==> config.mk <==
export PLATFORM = asap7
export DESIGN_NAME = i2c_mem_target
export DESIGN_NICKNAME = d
export VERILOG_FILES = /design/src/rtl/definitions.sv /design/src/rtl/i2c_line_sync.sv /design/src/rtl/i2c_mem_target.sv
export SDC_FILE = /design/constraint.sdc
export NUM_CORES = 1
export LEC_CHECK = 0
export BUFFER_PORTS_ARGS = -buffer_cell BUFx3_ASAP7_75t_R
export CORE_MARGIN = 1.2
export CORE_UTILIZATION = 57
export CORNER = WC
export CTS_CLUSTER_DIAMETER = 20
export DETAILED_ROUTE_END_ITERATION = 16
export PLACE_DENSITY_LB_ADDON = 0.12
export SYNTH_ARGS = -nofsm -noshare
export SYNTH_HDL_FRONTEND = slang
export SYNTH_SLANG_ARGS = --single-unit
==> constraint.sdc <==
# times in ps, capacitances in fF
create_clock -name clk -period 575 [get_ports clk]
set_input_delay 0 -clock clk [delete_from_list [all_inputs] [get_ports clk]]
set_output_delay 0 -clock clk [all_outputs]
set_load 2 [all_outputs]
==> src/rtl/definitions.sv <==
// Shared constants and FSM state encoding for the I2C memory target.
package definitions;

  localparam int ADDRWIDTH = 8;
  localparam int DATAWIDTH = 8;
  localparam logic [6:0] I2C_DEV_ADDR = 7'h50;

  typedef logic [3:0] i2c_tgt_state_e;

  localparam i2c_tgt_state_e ST_IDLE      = 4'd0;
  localparam i2c_tgt_state_e ST_DEV_ADDR  = 4'd1;
  localparam i2c_tgt_state_e ST_DEV_ACK   = 4'd2;
  localparam i2c_tgt_state_e ST_REG_ADDR  = 4'd3;
  localparam i2c_tgt_state_e ST_REG_ACK   = 4'd4;
  localparam i2c_tgt_state_e ST_WR_DATA   = 4'd5;
  localparam i2c_tgt_state_e ST_WR_ACK    = 4'd6;
  localparam i2c_tgt_state_e ST_RD_LOAD   = 4'd7;
  localparam i2c_tgt_state_e ST_RD_DATA   = 4'd8;
  localparam i2c_tgt_state_e ST_RD_ACK    = 4'd9;
  localparam i2c_tgt_state_e ST_WAIT_STOP = 4'd10;

endpackage

==> src/rtl/i2c_line_sync.sv <==
// Two-flop synchronizer for SCL/SDA plus registered edge, START and STOP detection.
// Events are single-cycle pulses appearing 3 clk after the pin change.
module i2c_line_sync (
  input  logic clk,
  input  logic reset,
  input  logic scl_in,
  input  logic sda_in,
  output logic sda_sync,
  output logic scl_rise,
  output logic scl_fall,
  output logic start_det,
  output logic stop_det
);

  // [0],[1] are the synchronizer stages, [2] is the previous synced value
  logic [2:0] scl_q;
  logic [2:0] sda_q;
  logic       sda_sync_q;
  logic       scl_rise_q;
  logic       scl_fall_q;
  logic       start_det_q;
  logic       stop_det_q;

  always_ff @(posedge clk or negedge reset) begin
    if (!reset) begin
      scl_q       <= 3'b111;
      sda_q       <= 3'b111;
      sda_sync_q  <= 1'b1;
      scl_rise_q  <= 1'b0;
      scl_fall_q  <= 1'b0;
      start_det_q <= 1'b0;
      stop_det_q  <= 1'b0;
    end else begin
      scl_q       <= {scl_q[1:0], scl_in};
      sda_q       <= {sda_q[1:0], sda_in};
      sda_sync_q  <= sda_q[1];
      scl_rise_q  <= scl_q[1] & ~scl_q[2];
      scl_fall_q  <= ~scl_q[1] & scl_q[2];
      start_det_q <= scl_q[1] & scl_q[2] & sda_q[2] & ~sda_q[1];
      stop_det_q  <= scl_q[1] & scl_q[2] & ~sda_q[2] & sda_q[1];
    end
  end

  assign sda_sync  = sda_sync_q;
  assign scl_rise  = scl_rise_q;
  assign scl_fall  = scl_fall_q;
  assign start_det = start_det_q;
  assign stop_det  = stop_det_q;

endmodule

==> src/rtl/i2c_mem_target.sv <==
// I2C target bridging a device-address/register-address protocol onto a simple memory port.
// Optional macro I2C_AUTO_INC_EN: address pointer advances after every data byte.
module i2c_mem_target
  import definitions::*;
#(
  parameter logic [6:0] DEV_ADDR  = I2C_DEV_ADDR,
  parameter int         ADDRWIDTH = definitions::ADDRWIDTH,
  parameter int         DATAWIDTH = definitions::DATAWIDTH,
  parameter int         READ_LAT  = 1
) (
  input  logic                 clk,
  input  logic                 reset,
  input  logic                 scl_in,
  input  logic                 sda_in,
  output logic                 sda_oe,
  output logic                 mem_wr_en,
  output logic                 mem_rd_en,
  output logic [ADDRWIDTH-1:0] mem_addr,
  output logic [DATAWIDTH-1:0] mem_wdata,
  input  logic [DATAWIDTH-1:0] mem_rdata,
  output logic                 busy
);

`ifdef I2C_AUTO_INC_EN
  localparam logic AUTO_INC = 1'b1;
`else
  localparam logic AUTO_INC = 1'b0;
`endif

  logic sda_s, scl_rise, scl_fall, start_det, stop_det;

  i2c_line_sync u_sync (
    .clk       (clk),
    .reset     (reset),
    .scl_in    (scl_in),
    .sda_in    (sda_in),
    .sda_sync  (sda_s),
    .scl_rise  (scl_rise),
    .scl_fall  (scl_fall),
    .start_det (start_det),
    .stop_det  (stop_det)
  );

  i2c_tgt_state_e       state_q, state_d;
  logic [3:0]           bit_cnt_q, bit_cnt_d;
  logic [7:0]           shift_q, shift_d;
  logic [7:0]           tx_q, tx_d;
  logic [ADDRWIDTH-1:0] addr_ptr_q, addr_ptr_d;
  logic                 rw_q, rw_d;
  logic                 phase_q, phase_d;
  logic [3:0]           rd_cnt_q, rd_cnt_d;
  logic                 busy_q, busy_d;
  logic                 sda_oe_q, sda_oe_d;
  logic                 mem_wr_en_q, mem_wr_en_d;
  logic                 mem_rd_en_q, mem_rd_en_d;
  logic [ADDRWIDTH-1:0] mem_addr_q, mem_addr_d;
  logic [DATAWIDTH-1:0] mem_wdata_q, mem_wdata_d;
  logic [7:0]           byte_in;
  logic                 rd_issue;

  always_comb begin
    state_d     = state_q;
    bit_cnt_d   = bit_cnt_q;
    shift_d     = shift_q;
    tx_d        = tx_q;
    addr_ptr_d  = addr_ptr_q;
    rw_d        = rw_q;
    phase_d     = phase_q;
    rd_cnt_d    = rd_cnt_q;
    busy_d      = busy_q;
    sda_oe_d    = sda_oe_q;
    mem_wr_en_d = 1'b0;
    mem_rd_en_d = 1'b0;
    mem_addr_d  = mem_addr_q;
    mem_wdata_d = mem_wdata_q;
    rd_issue    = 1'b0;
    byte_in     = {shift_q[6:0], sda_s};

    if (start_det) begin
      state_d   = ST_DEV_ADDR;
      bit_cnt_d = '0;
      phase_d   = 1'b0;
      busy_d    = 1'b0;
      sda_oe_d  = 1'b0;
    end else if (stop_det) begin
      state_d   = ST_IDLE;
      bit_cnt_d = '0;
      phase_d   = 1'b0;
      busy_d    = 1'b0;
      sda_oe_d  = 1'b0;
    end else begin
      case (state_q)
        ST_DEV_ADDR, ST_REG_ADDR, ST_WR_DATA: begin
          if (scl_rise) begin
            shift_d   = byte_in;
            bit_cnt_d = bit_cnt_q + 4'd1;
            if (bit_cnt_q == 4'd7) begin
              bit_cnt_d = '0;
              phase_d   = 1'b0;
              case (state_q)
                ST_DEV_ADDR: begin
                  if (byte_in[7:1] == DEV_ADDR) begin
                    state_d = ST_DEV_ACK;
                    rw_d    = byte_in[0];
                    busy_d  = 1'b1;
                  end else begin
                    state_d = ST_WAIT_STOP;
                  end
                end
                ST_REG_ADDR: begin
                  addr_ptr_d = byte_in[ADDRWIDTH-1:0];
                  state_d    = ST_REG_ACK;
                end
                default: begin
                  mem_wr_en_d = 1'b1;
                  mem_addr_d  = addr_ptr_q;
                  mem_wdata_d = byte_in;
                  if (AUTO_INC) addr_ptr_d = addr_ptr_q + ADDRWIDTH'(1);
                  state_d     = ST_WR_ACK;
                end
              endcase
            end
          end
        end

        // First fall after the byte drives ACK; the fall after the ACK clock releases it
        ST_DEV_ACK, ST_REG_ACK, ST_WR_ACK: begin
          if (scl_fall) begin
            if (!phase_q) begin
              sda_oe_d = 1'b1;
              phase_d  = 1'b1;
            end else begin
              sda_oe_d = 1'b0;
              phase_d  = 1'b0;
              if (state_q != ST_DEV_ACK) state_d = ST_WR_DATA;
              else if (rw_q)             rd_issue = 1'b1;
              else                       state_d = ST_REG_ADDR;
            end
          end
        end

        // Data is fetched inside the SCL low period, so the MSB goes out without waiting for a fall
        ST_RD_LOAD: begin
          if (rd_cnt_q == 4'(READ_LAT)) begin
            tx_d      = mem_rdata;
            sda_oe_d  = ~mem_rdata[7];
            bit_cnt_d = '0;
            state_d   = ST_RD_DATA;
          end else begin
            rd_cnt_d = rd_cnt_q + 4'd1;
          end
        end

        ST_RD_DATA: begin
          if (scl_rise) begin
            bit_cnt_d = bit_cnt_q + 4'd1;
          end else if (scl_fall) begin
            if (bit_cnt_q == 4'd8) begin
              sda_oe_d  = 1'b0;
              bit_cnt_d = '0;
              phase_d   = 1'b0;
              state_d   = ST_RD_ACK;
            end else begin
              tx_d     = {tx_q[6:0], 1'b0};
              sda_oe_d = ~tx_q[6];
            end
          end
        end

        ST_RD_ACK: begin
          if (!phase_q) begin
            if (scl_rise) begin
              if (sda_s) state_d = ST_WAIT_STOP;
              else       phase_d = 1'b1;
            end
          end else if (scl_fall) begin
            phase_d  = 1'b0;
            rd_issue = 1'b1;
          end
        end

        default: ;
      endcase
    end

    if (rd_issue) begin
      state_d     = ST_RD_LOAD;
      mem_rd_en_d = 1'b1;
      mem_addr_d  = addr_ptr_q;
      rd_cnt_d    = '0;
      if (AUTO_INC) addr_ptr_d = addr_ptr_q + ADDRWIDTH'(1);
    end
  end

  always_ff @(posedge clk or negedge reset) begin
    if (!reset) begin
      state_q     <= ST_IDLE;
      bit_cnt_q   <= '0;
      shift_q     <= '0;
      tx_q        <= '0;
      addr_ptr_q  <= '0;
      rw_q        <= 1'b0;
      phase_q     <= 1'b0;
      rd_cnt_q    <= '0;
      busy_q      <= 1'b0;
      sda_oe_q    <= 1'b0;
      mem_wr_en_q <= 1'b0;
      mem_rd_en_q <= 1'b0;
      mem_addr_q  <= '0;
      mem_wdata_q <= '0;
    end else begin
      state_q     <= state_d;
      bit_cnt_q   <= bit_cnt_d;
      shift_q     <= shift_d;
      tx_q        <= tx_d;
      addr_ptr_q  <= addr_ptr_d;
      rw_q        <= rw_d;
      phase_q     <= phase_d;
      rd_cnt_q    <= rd_cnt_d;
      busy_q      <= busy_d;
      sda_oe_q    <= sda_oe_d;
      mem_wr_en_q <= mem_wr_en_d;
      mem_rd_en_q <= mem_rd_en_d;
      mem_addr_q  <= mem_addr_d;
      mem_wdata_q <= mem_wdata_d;
    end
  end

  assign sda_oe    = sda_oe_q;
  assign mem_wr_en = mem_wr_en_q;
  assign mem_rd_en = mem_rd_en_q;
  assign mem_addr  = mem_addr_q;
  assign mem_wdata = mem_wdata_q;
  assign busy      = busy_q;

endmodule
Word level (Yosys, flattened, before mapping):

Cells that the tools add are included.

* word-level logic and storage cells: 200
* output and inout port bits: 20
* input bits: 12
* flip-flop bits (word level): 67

* bitwise operators: 16
* $add $sub $neg: 2
* multiplexer cells: 89
* reductions and logical operators: 29
* eq/ne operators: 43

Operators with widths (count)
* $mux 4: 30
* $mux 8: 7
* $mux 1: 41
* $ne 5x2->1 const B: 6
* $mux 7: 4
* $ne 5x3->1 const B: 5
* $reduce_and 7->1: 3
* $eq 4x3->1 const B: 5
* $pmux 4 s5: 1
* $reduce_and 6->1: 3
* $ne 4x2->1 const B: 4
* $reduce_and 5->1: 3
* $reduce_bool 3->1: 5
* $pmux 7 s2: 1
* $reduce_and 13->1: 1
* $eq 4x4->1 const B: 3
* $ne 2x2->1 const B: 6
* $ne 4x1->1 const B: 3
* $pmux 4 s3: 1
* $reduce_bool 2->1: 5
* $reduce_bool 5->1: 2
* $not 1->1: 9
* $add 4x1->4 const B: 2
* $eq 4x1->1 const B: 2
* 17 further kinds: 27

Longest topological paths before layout:

Gate-level depths: netlist (run 1).

* depth after elaboration: 9
* gate-level depth with buffers: 11
* gate-level depth less buffers: 7

Cells and area by module:

A second synthesis (run 1) with hierarchy kept.

* cells, all modules: 379
* area, all modules: 54.398 um^2

Modules (own cells, without submodules)
* i2c_mem_target: sequential area each 21.228 um^2, cells an instance 354, instances 1, area an instance 49.630 um^2
* i2c_line_sync: sequential area each 3.791 um^2, cells an instance 25, instances 1, area an instance 4.768 um^2

Least setup slack after synthesis (run 1):

OpenSTA, ideal clock, no wires.

* path kind: register -> register
* from: register state_q[3]
* to: register rd_cnt_q[3]
* buffers on the path: 2
* period minus slack after synthesis: 523.6 ps
* library setup time: 33.2 ps
* cell stages (with the launch flop): 10
* data required time: 541.8 ps
* setup slack: 51.4 ps
* data arrival time: 490.4 ps
* cells stage by stage: DFFASRHQNx1 > BUFx12f > INVx8 > OR4x2 > BUFx6f > OR3x1 > OR3x1 > OR2x2 > XOR2x2 > AND2x4

* longest elaborated chain between the ends: 9
* elaborated cells between the ends (all ways): 19
* those cells by class: eq/ne (9); mux (7); reduce/logical (3)

RTL lines
* start, declared: RTL line i2c_mem_target.sv:44 `i2c_tgt_state_e state_q, state_d;`
* start signal, assigned: RTL line i2c_mem_target.sv:212 `state_q <= state_d;`
* $ne 4x2->1: RTL line i2c_mem_target.sv:135 `if (state_q != ST_DEV_ACK) state_d = ST_WR_DATA;`
* $mux 1: RTL line i2c_mem_target.sv:135
* $mux 1: RTL line i2c_mem_target.sv:129 `if (!phase_q) begin`
* $mux 1: RTL line i2c_mem_target.sv:128 `if (scl_fall) begin`
* $pmux 1 s2: RTL line i2c_mem_target.sv:92 `case (state_q)`
* $mux 1: RTL line i2c_mem_target.sv:85 `end else if (stop_det) begin`
* $mux 1: RTL line i2c_mem_target.sv:79 `if (start_det) begin`
* $ne 2x2->1 (no line) / $reduce_bool 2->1 (equally long branches)
* $reduce_and 4->1 (no line)
* end signal, assigned: RTL line i2c_mem_target.sv:219 `rd_cnt_q <= rd_cnt_d;`
* end, declared: RTL line i2c_mem_target.sv:51 `logic [3:0] rd_cnt_q, rd_cnt_d;`

Parallel ways exist; a longest one is shown, timed or not.
A chain may end at the register's enable or synchronous reset.

Worst setup path after layout (run 1):

* from: register bit_cnt_q[0]
* to: register state_q[3]

* longest elaborated chain between the ends: 3
* elaborated cells between the ends (all ways): 5
* those cells by class: eq/ne (4); reduce/logical (1)

RTL lines
* start, declared: RTL line i2c_mem_target.sv:45 `logic [3:0] bit_cnt_q, bit_cnt_d;`
* start signal, assigned: RTL line i2c_mem_target.sv:213 `bit_cnt_q <= bit_cnt_d;`
* $eq 4x4->1 / $eq 4x3->1 (equally long branches): RTL line i2c_mem_target.sv:158, i2c_mem_target.sv:97
* $ne 5x3->1 (no line)
* $reduce_and 13->1 (no line) (*)

Mark *: on every way between the ends. The rest lies on a longest branch, timed or not.

==> results of run 1 <==
-- worst max path at each step --
stage | cells after the start | start | endpoint
after global placement | 7 | bit_cnt_q[0] | state_q[3]
after detailed placement | 7 | bit_cnt_q[0] | state_q[3]
final | 7 | bit_cnt_q[0] | state_q[3]
after CTS | 7 | bit_cnt_q[0] | state_q[3]
after floorplan | 9 | state_q[3] | rd_cnt_q[3]
after global routing | 9 | state_q[3] | tx_q[0]
-- state kept, by name (all words and copies together), names as in the netlist, 3 cells and up --
signal	flops
rd_cnt_q	4
tx_q	7
mem_addr	8
u_sync.scl_q	3
addr_ptr_q	8
state_q	4
mem_wdata	8
u_sync.sda_q	3
bit_cnt_q	4
shift_q	7
-- tightest hold or removal path, cell delays in order --
cell and delay (ps):
BUFx2 23, BUFx3 24, BUFx2 27, NAND2x1 15
OA211x2 34, AOI21x1 11
-- layout by cell type (no fill, tap or decap), types with 6 or more instances in the layout --
| master | netlist | layout |
|---|---|---|
| OA211x2 | 9 | 9 |
| DFFASRHQNx1 | 66 | 66 |
| AND3x1 | 21 | 21 |
| NOR2x1 | 10 | 10 |
| BUFx2 | 7 | 54 |
| NAND2x1 | 40 | 40 |
| OA21x2 | 34 | 34 |
| INVx1 | 44 | 44 |
| OR3x1 | 12 | 12 |
| AO32x1 | 6 | 6 |
| BUFx3 | 1 | 32 |
| AO21x1 | 12 | 12 |
| AOI21x1 | 16 | 16 |
| TIEHIx1 | 1 | 66 |
| AND2x2 | 14 | 14 |
-- through the flow --
stage / cells / setup WS [ps]
2_1_floorplan: 403 / 51.4
3_3_place_gp: 496 / 54.7
3_5_place_dp: 496 / 50.5
4_1_cts: 543 / 40.8
5_1_grt: 545 / 27.4
6_report: 545 / 40.1
-- logic make-up after synthesis --
| kind of cell | Yosys count | synth area share [%] |
|---|---|---|
| other cells | 1 | 0.0873 |
| flops | 66 | 49.9 |
| compound gates | 90 | 19.8 |
| simple gates | 117 | 21.4 |
| buf+inv | 63 | 8.41 |
| xor+xnor | 1 | 0.320 |
-- timing repair --
| action | CTS | global route |
|---|---|---|
| endpoints found under the setup margin | 0 | 0 |
| hold buffers | 31 | 2 |
| endpoints found under the hold margin | 46 | 7 |
-- final cells by class --
type	instances	area, sq um
timing repair buffer	75	6.01
multi-input combinational	208	20.8
fill	451	25.0
tie	66	2.89
clock buffer	13	1.08
tap	68	1.98
clock inverter	3	0.277
inverter	46	2.16
sequential	66	25.0
-- layer usage --
layer / track usage, % / wire length (microns)
M6: 0 / 0
M3: 15.5 / 431
M5: 2.65 / 28
M4: 2.21 / 100
M7: 0 / 0
M2: 19.6 / 328
-- report_power, final --
| group | internal, W | total [W] | switching [W] |
|---|---|---|---|
| clock network | 0.0000243 | 0.0000626 | 0.0000383 |
| registers | 0.000142 | 0.000175 | 0.0000327 |
| logic | 0.000106 | 0.000204 | 0.0000981 |
==> results.toml, run 1 <==
[floorplan]
io_pins = 32
start_util_pct = 58.8
dieWidth_microns = 11.8
core.rowCount = 34
die-area_sq_um = 139
die_h_microns = 11.8
core_area_sq_um = 85.3

[placed_design]
gp_congestion = 0.620
io_buffers = 31
dp_hpwl_microns = 630
place_area_sq_um = 56.4

[setup_path]
reg2reg_to = "state_q[3]"
crit_fanout = 7
endpoint_kind = "register"
crit_path_start_kind = "register"
crit_chain = "OR3x1 -> OR2x4 -> AO32x1 -> OR4x1 -> OA21x2 -> OR4x2 -> OAI21x1"
path_buf_inv = 0
arrival_ps = 600
reg2reg_slack_ps = 40
slowest_delay_ps = 133
path_class = "reg -> reg"
cp_slowest_cell = "DFFASRHQNx1"
cp_data_required_time_ps = 640
reg2reg_from = "bit_cnt_q[0]"
crit_family = "simple AND/OR/NAND/NOR gates"
reg2regPathDepth = 7

[detailed_routing]
drt_pre_antenna_iters = 4
vias_per_cell = 6.53
drtAntennaViolNets = 0
drt-initial-drc-count = 59
drc = 0
wl_per_cell_microns = 1.63
num_vias = 3560
routed_wl_microns = 889

[logic_synthesis]
ys_top_cells_by_count = "66 x DFFASRHQNx1, 44 x INVx1, 40 x NAND2x1"
ys.flop_type = "DFFASRHQNx1"
synth_area_leaders = "DFFASRHQNx1 50%, NAND2x1 7.0%, OA21x2 6.9%, INVx1 3.8%, AOI21x1 3.7%"
synth_area_sq_um = 50.1
yosys.area.top_type_share_pct = 49.9
yosys_warnings = 1
synth-seq-area-share_pct = 49.9
yosys.area.top_type = "DFFASRHQNx1"
yosysMostFrequentCell = "DFFASRHQNx1"
avgSynthCellArea_sq_um = 0.148
async_flop_share_pct = 100
syn_inst = 338
yosysUniqueCellTypes = 39
synth-seq-cells = 66

[clocking]
clock_latency_ps = 95
clockRootBuffer = "BUFx2"
cts_sinks = 66
clk_pin_slew_worst_paths_ps = 53
post-cts-setup-buffers = 0
cts_max_level = 3
numCtsBuffers = 9
cts_buffer_depth = 2
tritoncts = "built"

[final_layout]
fin_area_sq_um = 60.2
utilization_pct = 70.7
nets = 484
drive_above_1_share_pct = 34.6
syn2layout_area_growth_pct = 20.2
diodes = 0

[global_route]
grt_pass1_vias = 3215
grt_util_all_layers_pct = 8.12
grt_max_degree = 37
grt_overflow = 0
grt_pass1_wl_microns = 1470

[sta]
rsz0062_at_grt = "false"
period_minus_slack_ps = 535
tightest_slew_ps = 137
maxSlewViolCount = 0
clock.fmax_mhz = 1870
slew-limit-headroom_pct = 57.3
fin_crit_sh_pct = 93.0
hold_violations = 0
setup_viol_count_final = 0
tns_ps = 0
fin_skew_ps = 10.3
hold_slack_ps = 6.91

[hold_path]
min_path_type = "in -> reg"
min_to = "tx_q[6]"
min_path_cells = 6
hold_path.startpoint = "mem_rdata[6]"

[run]
maxCapViolCount = 0

[power]
p_per_area_nw_per_um2 = 7330
power.leakage_nw = 601
power.total_w = 0.000441
vdd_drop_max_v = 0.00205

[outcome]
outcome = "completed"
Power figures use the tool's default switching activity.
==> inputs of run 2 (changes only) <==
--- a/config.mk
+++ b/config.mk
@@ -10,8 +10,10 @@
 export CORE_UTILIZATION = 57
 export CORNER = WC
 export CTS_CLUSTER_DIAMETER = 20
+export CTS_CLUSTER_SIZE = 10
 export DETAILED_ROUTE_END_ITERATION = 16
 export PLACE_DENSITY_LB_ADDON = 0.12
+export SKIP_CTS_REPAIR_TIMING = 1
 export SYNTH_ARGS = -nofsm -noshare
 export SYNTH_HDL_FRONTEND = slang
 export SYNTH_SLANG_ARGS = --single-unit
==> constraint.sdc (replaced) <==
# times in ps, capacitances in fF
create_clock -name clk -period 599 [get_ports clk]
set_input_delay 0 -clock clk [delete_from_list [all_inputs] [get_ports clk]]
set_output_delay 0 -clock clk [all_outputs]
set_load 2 [all_outputs]
==> run 2 against run 1 <==
  * Clock-buffer cell count rose by 1
  * Maximum frequency is 0.75% lower
  * Worst setup slack improved by 20 ps
  * Largest power group unchanged
  * Wire length is 2.1% lower
  * Core utilization increased by 0.10 points
  * Largest cell class unchanged
  * Register-to-register slack gained 20 ps
  * Via count is 1.3% lower
  * Non-clock buffer count down 3
==> results.toml, run 2 (same netlist as run 1, synthesis figures left out) <==
[detailed_routing]
drtAntennaViolNets = 0
drc = 0
drt_pre_antenna_iters = 4
wl_per_cell_microns = 1.61
num_vias = 3513
routed_wl_microns = 870
vias_per_cell = 6.48
drt-initial-drc-count = 42

[placed_design]
io_buffers = 31
dp_hpwl_microns = 607
gp_congestion = 0.608

[clocking]
numCtsBuffers = 9
cts_sinks = 66
tritoncts = "built"
clock_latency_ps = 97
cts_buffer_depth = 2
clockRootBuffer = "BUFx2"
clk_pin_slew_worst_paths_ps = 54
cts_max_level = 3

[run]
maxCapViolCount = 0

[power]
power.total_w = 0.000432
pwr-share-seq_pct = 39.0
clock_power_share_pct = 16.4
pwr-share-comb_pct = 44.6
vdd_drop_max_v = 0.00186
p_sw_w = 0.000161
swShare_pct = 37.2
p_per_area_nw_per_um2 = 7150
power.leakage_nw = 605
p_int_w = 0.000270

[setup_path]
path_class = "reg -> reg"
arrival_ps = 610
endpoint_kind = "register"
crit_path_start_kind = "register"
crit_fanout = 10
cp_data_required_time_ps = 670

[floorplan]
die-area_sq_um = 139
core_area_sq_um = 85.3
dieWidth_microns = 11.8
start_util_pct = 58.8
die_h_microns = 11.8
core.rowCount = 34
io_pins = 32

[sta]
clock.fmax_mhz = 1860
rsz0062_at_grt = "false"
fin_crit_sh_pct = 90.0
tns_ps = 0
tightest_slew_ps = 171
period_minus_slack_ps = 539
setup_viol_count_final = 0
hold_violations = 0
slew-limit-headroom_pct = 46.4
fin_skew_ps = 11.0
maxSlewViolCount = 0

[final_layout]
diodes = 0
drive_above_1_share_pct = 34.2
syn2layout_area_growth_pct = 20.4
mostFrequentLayoutCells = "66 x DFFASRHQNx1, 66 x TIEHIx1, 50 x BUFx2"
nFillCells = 444
nets = 481

[global_route]
grt_max_degree = 42
grt_pass1_wl_microns = 1410
grt_overflow = 0
grt_util_all_layers_pct = 7.74
grt_pass1_vias = 3071

[hold_path]
min_path_type = "in -> async"

[outcome]
outcome = "completed"
==> run 2: power by group through the flow <==
stage / Sequential, W / Clock (W) / Combinational [W]
floorplan: 0.000165 / 0 / 0.000171
global placement: 0.000170 / 0 / 0.000186
detailed placement: 0.000171 / 0 / 0.000187
CTS: 0.000168 / 0.0000712 / 0.000188
global route: 0.000171 / 0.0000744 / 0.000202
finish: 0.000168 / 0.0000706 / 0.000192
==> run 2: final timing paths <==
path | slack, ps | depth (start not counted) | from | endpoint
setup / recovery | 60 | 6 | state_q[1] | rd_cnt_q[3]
setup reg to reg | 60 | 6 | state_q[1] | rd_cnt_q[3]
max in group asynchronous | 493 | 6 | reset | u_sync.sda_q[1]
min in group clk | 9 | 6 | mem_rdata[3] | tx_q[3]
hold / removal | 8 | 6 | reset | rd_cnt_q[3]
hold reg to reg | 60 | 1 | u_sync.sda_q[0] | u_sync.sda_q[1]
==> run 2: final cells by class <==
cell class | count | area [sq um] | area share [%]
Inverter | 46 | 2.16 | 3.58
Tie cell | 66 | 2.89 | 4.78
Tap cell | 68 | 1.98 | 3.29
Multi-Input combinational cell | 208 | 20.8 | 34.5
Sequential cell | 66 | 25.0 | 41.5
Clock inverter | 2 | 0.190 | 0.314
Clock buffer | 14 | 1.49 | 2.46
Timing Repair Buffer | 72 | 5.77 | 9.57
==> run 2: metal layers <==
layer / vias up / track usage (%) / routed length [microns]
M1: 1337 / - / -
M2: 1907 / 19.4 / 338
M3: 231 / 14.0 / 407
M4: 38 / 2.24 / 95
M5: 0 / 2.65 / 28
M6: 0 / 0 / 0
M7: - / 0 / 0
==> run 2: worst max-delay path: stages (launching register included) <==
cell	delay [ps]
DFFASRHQNx1	148
OR4x2	107
OR3x1	74
OR3x1	62
OR2x2	44
XOR2x2	51
AND2x4	26
==> run 2: per-stage QoR <==
stage               cells  instance area [sq um]  util, %  worst slack [ps]  hold slack [ps]
floorplan             403                   53.0        -              75.4            -42.8
global placement      492                   56.1     65.8              80.5             4.76
detailed placement    492                   56.1     65.8              73.8             5.32
CTS                   508                   57.8     67.8              66.2             -103
global route          542                   60.3     70.8              47.6             4.30
finish                542                   60.3     70.8              60.0             7.79
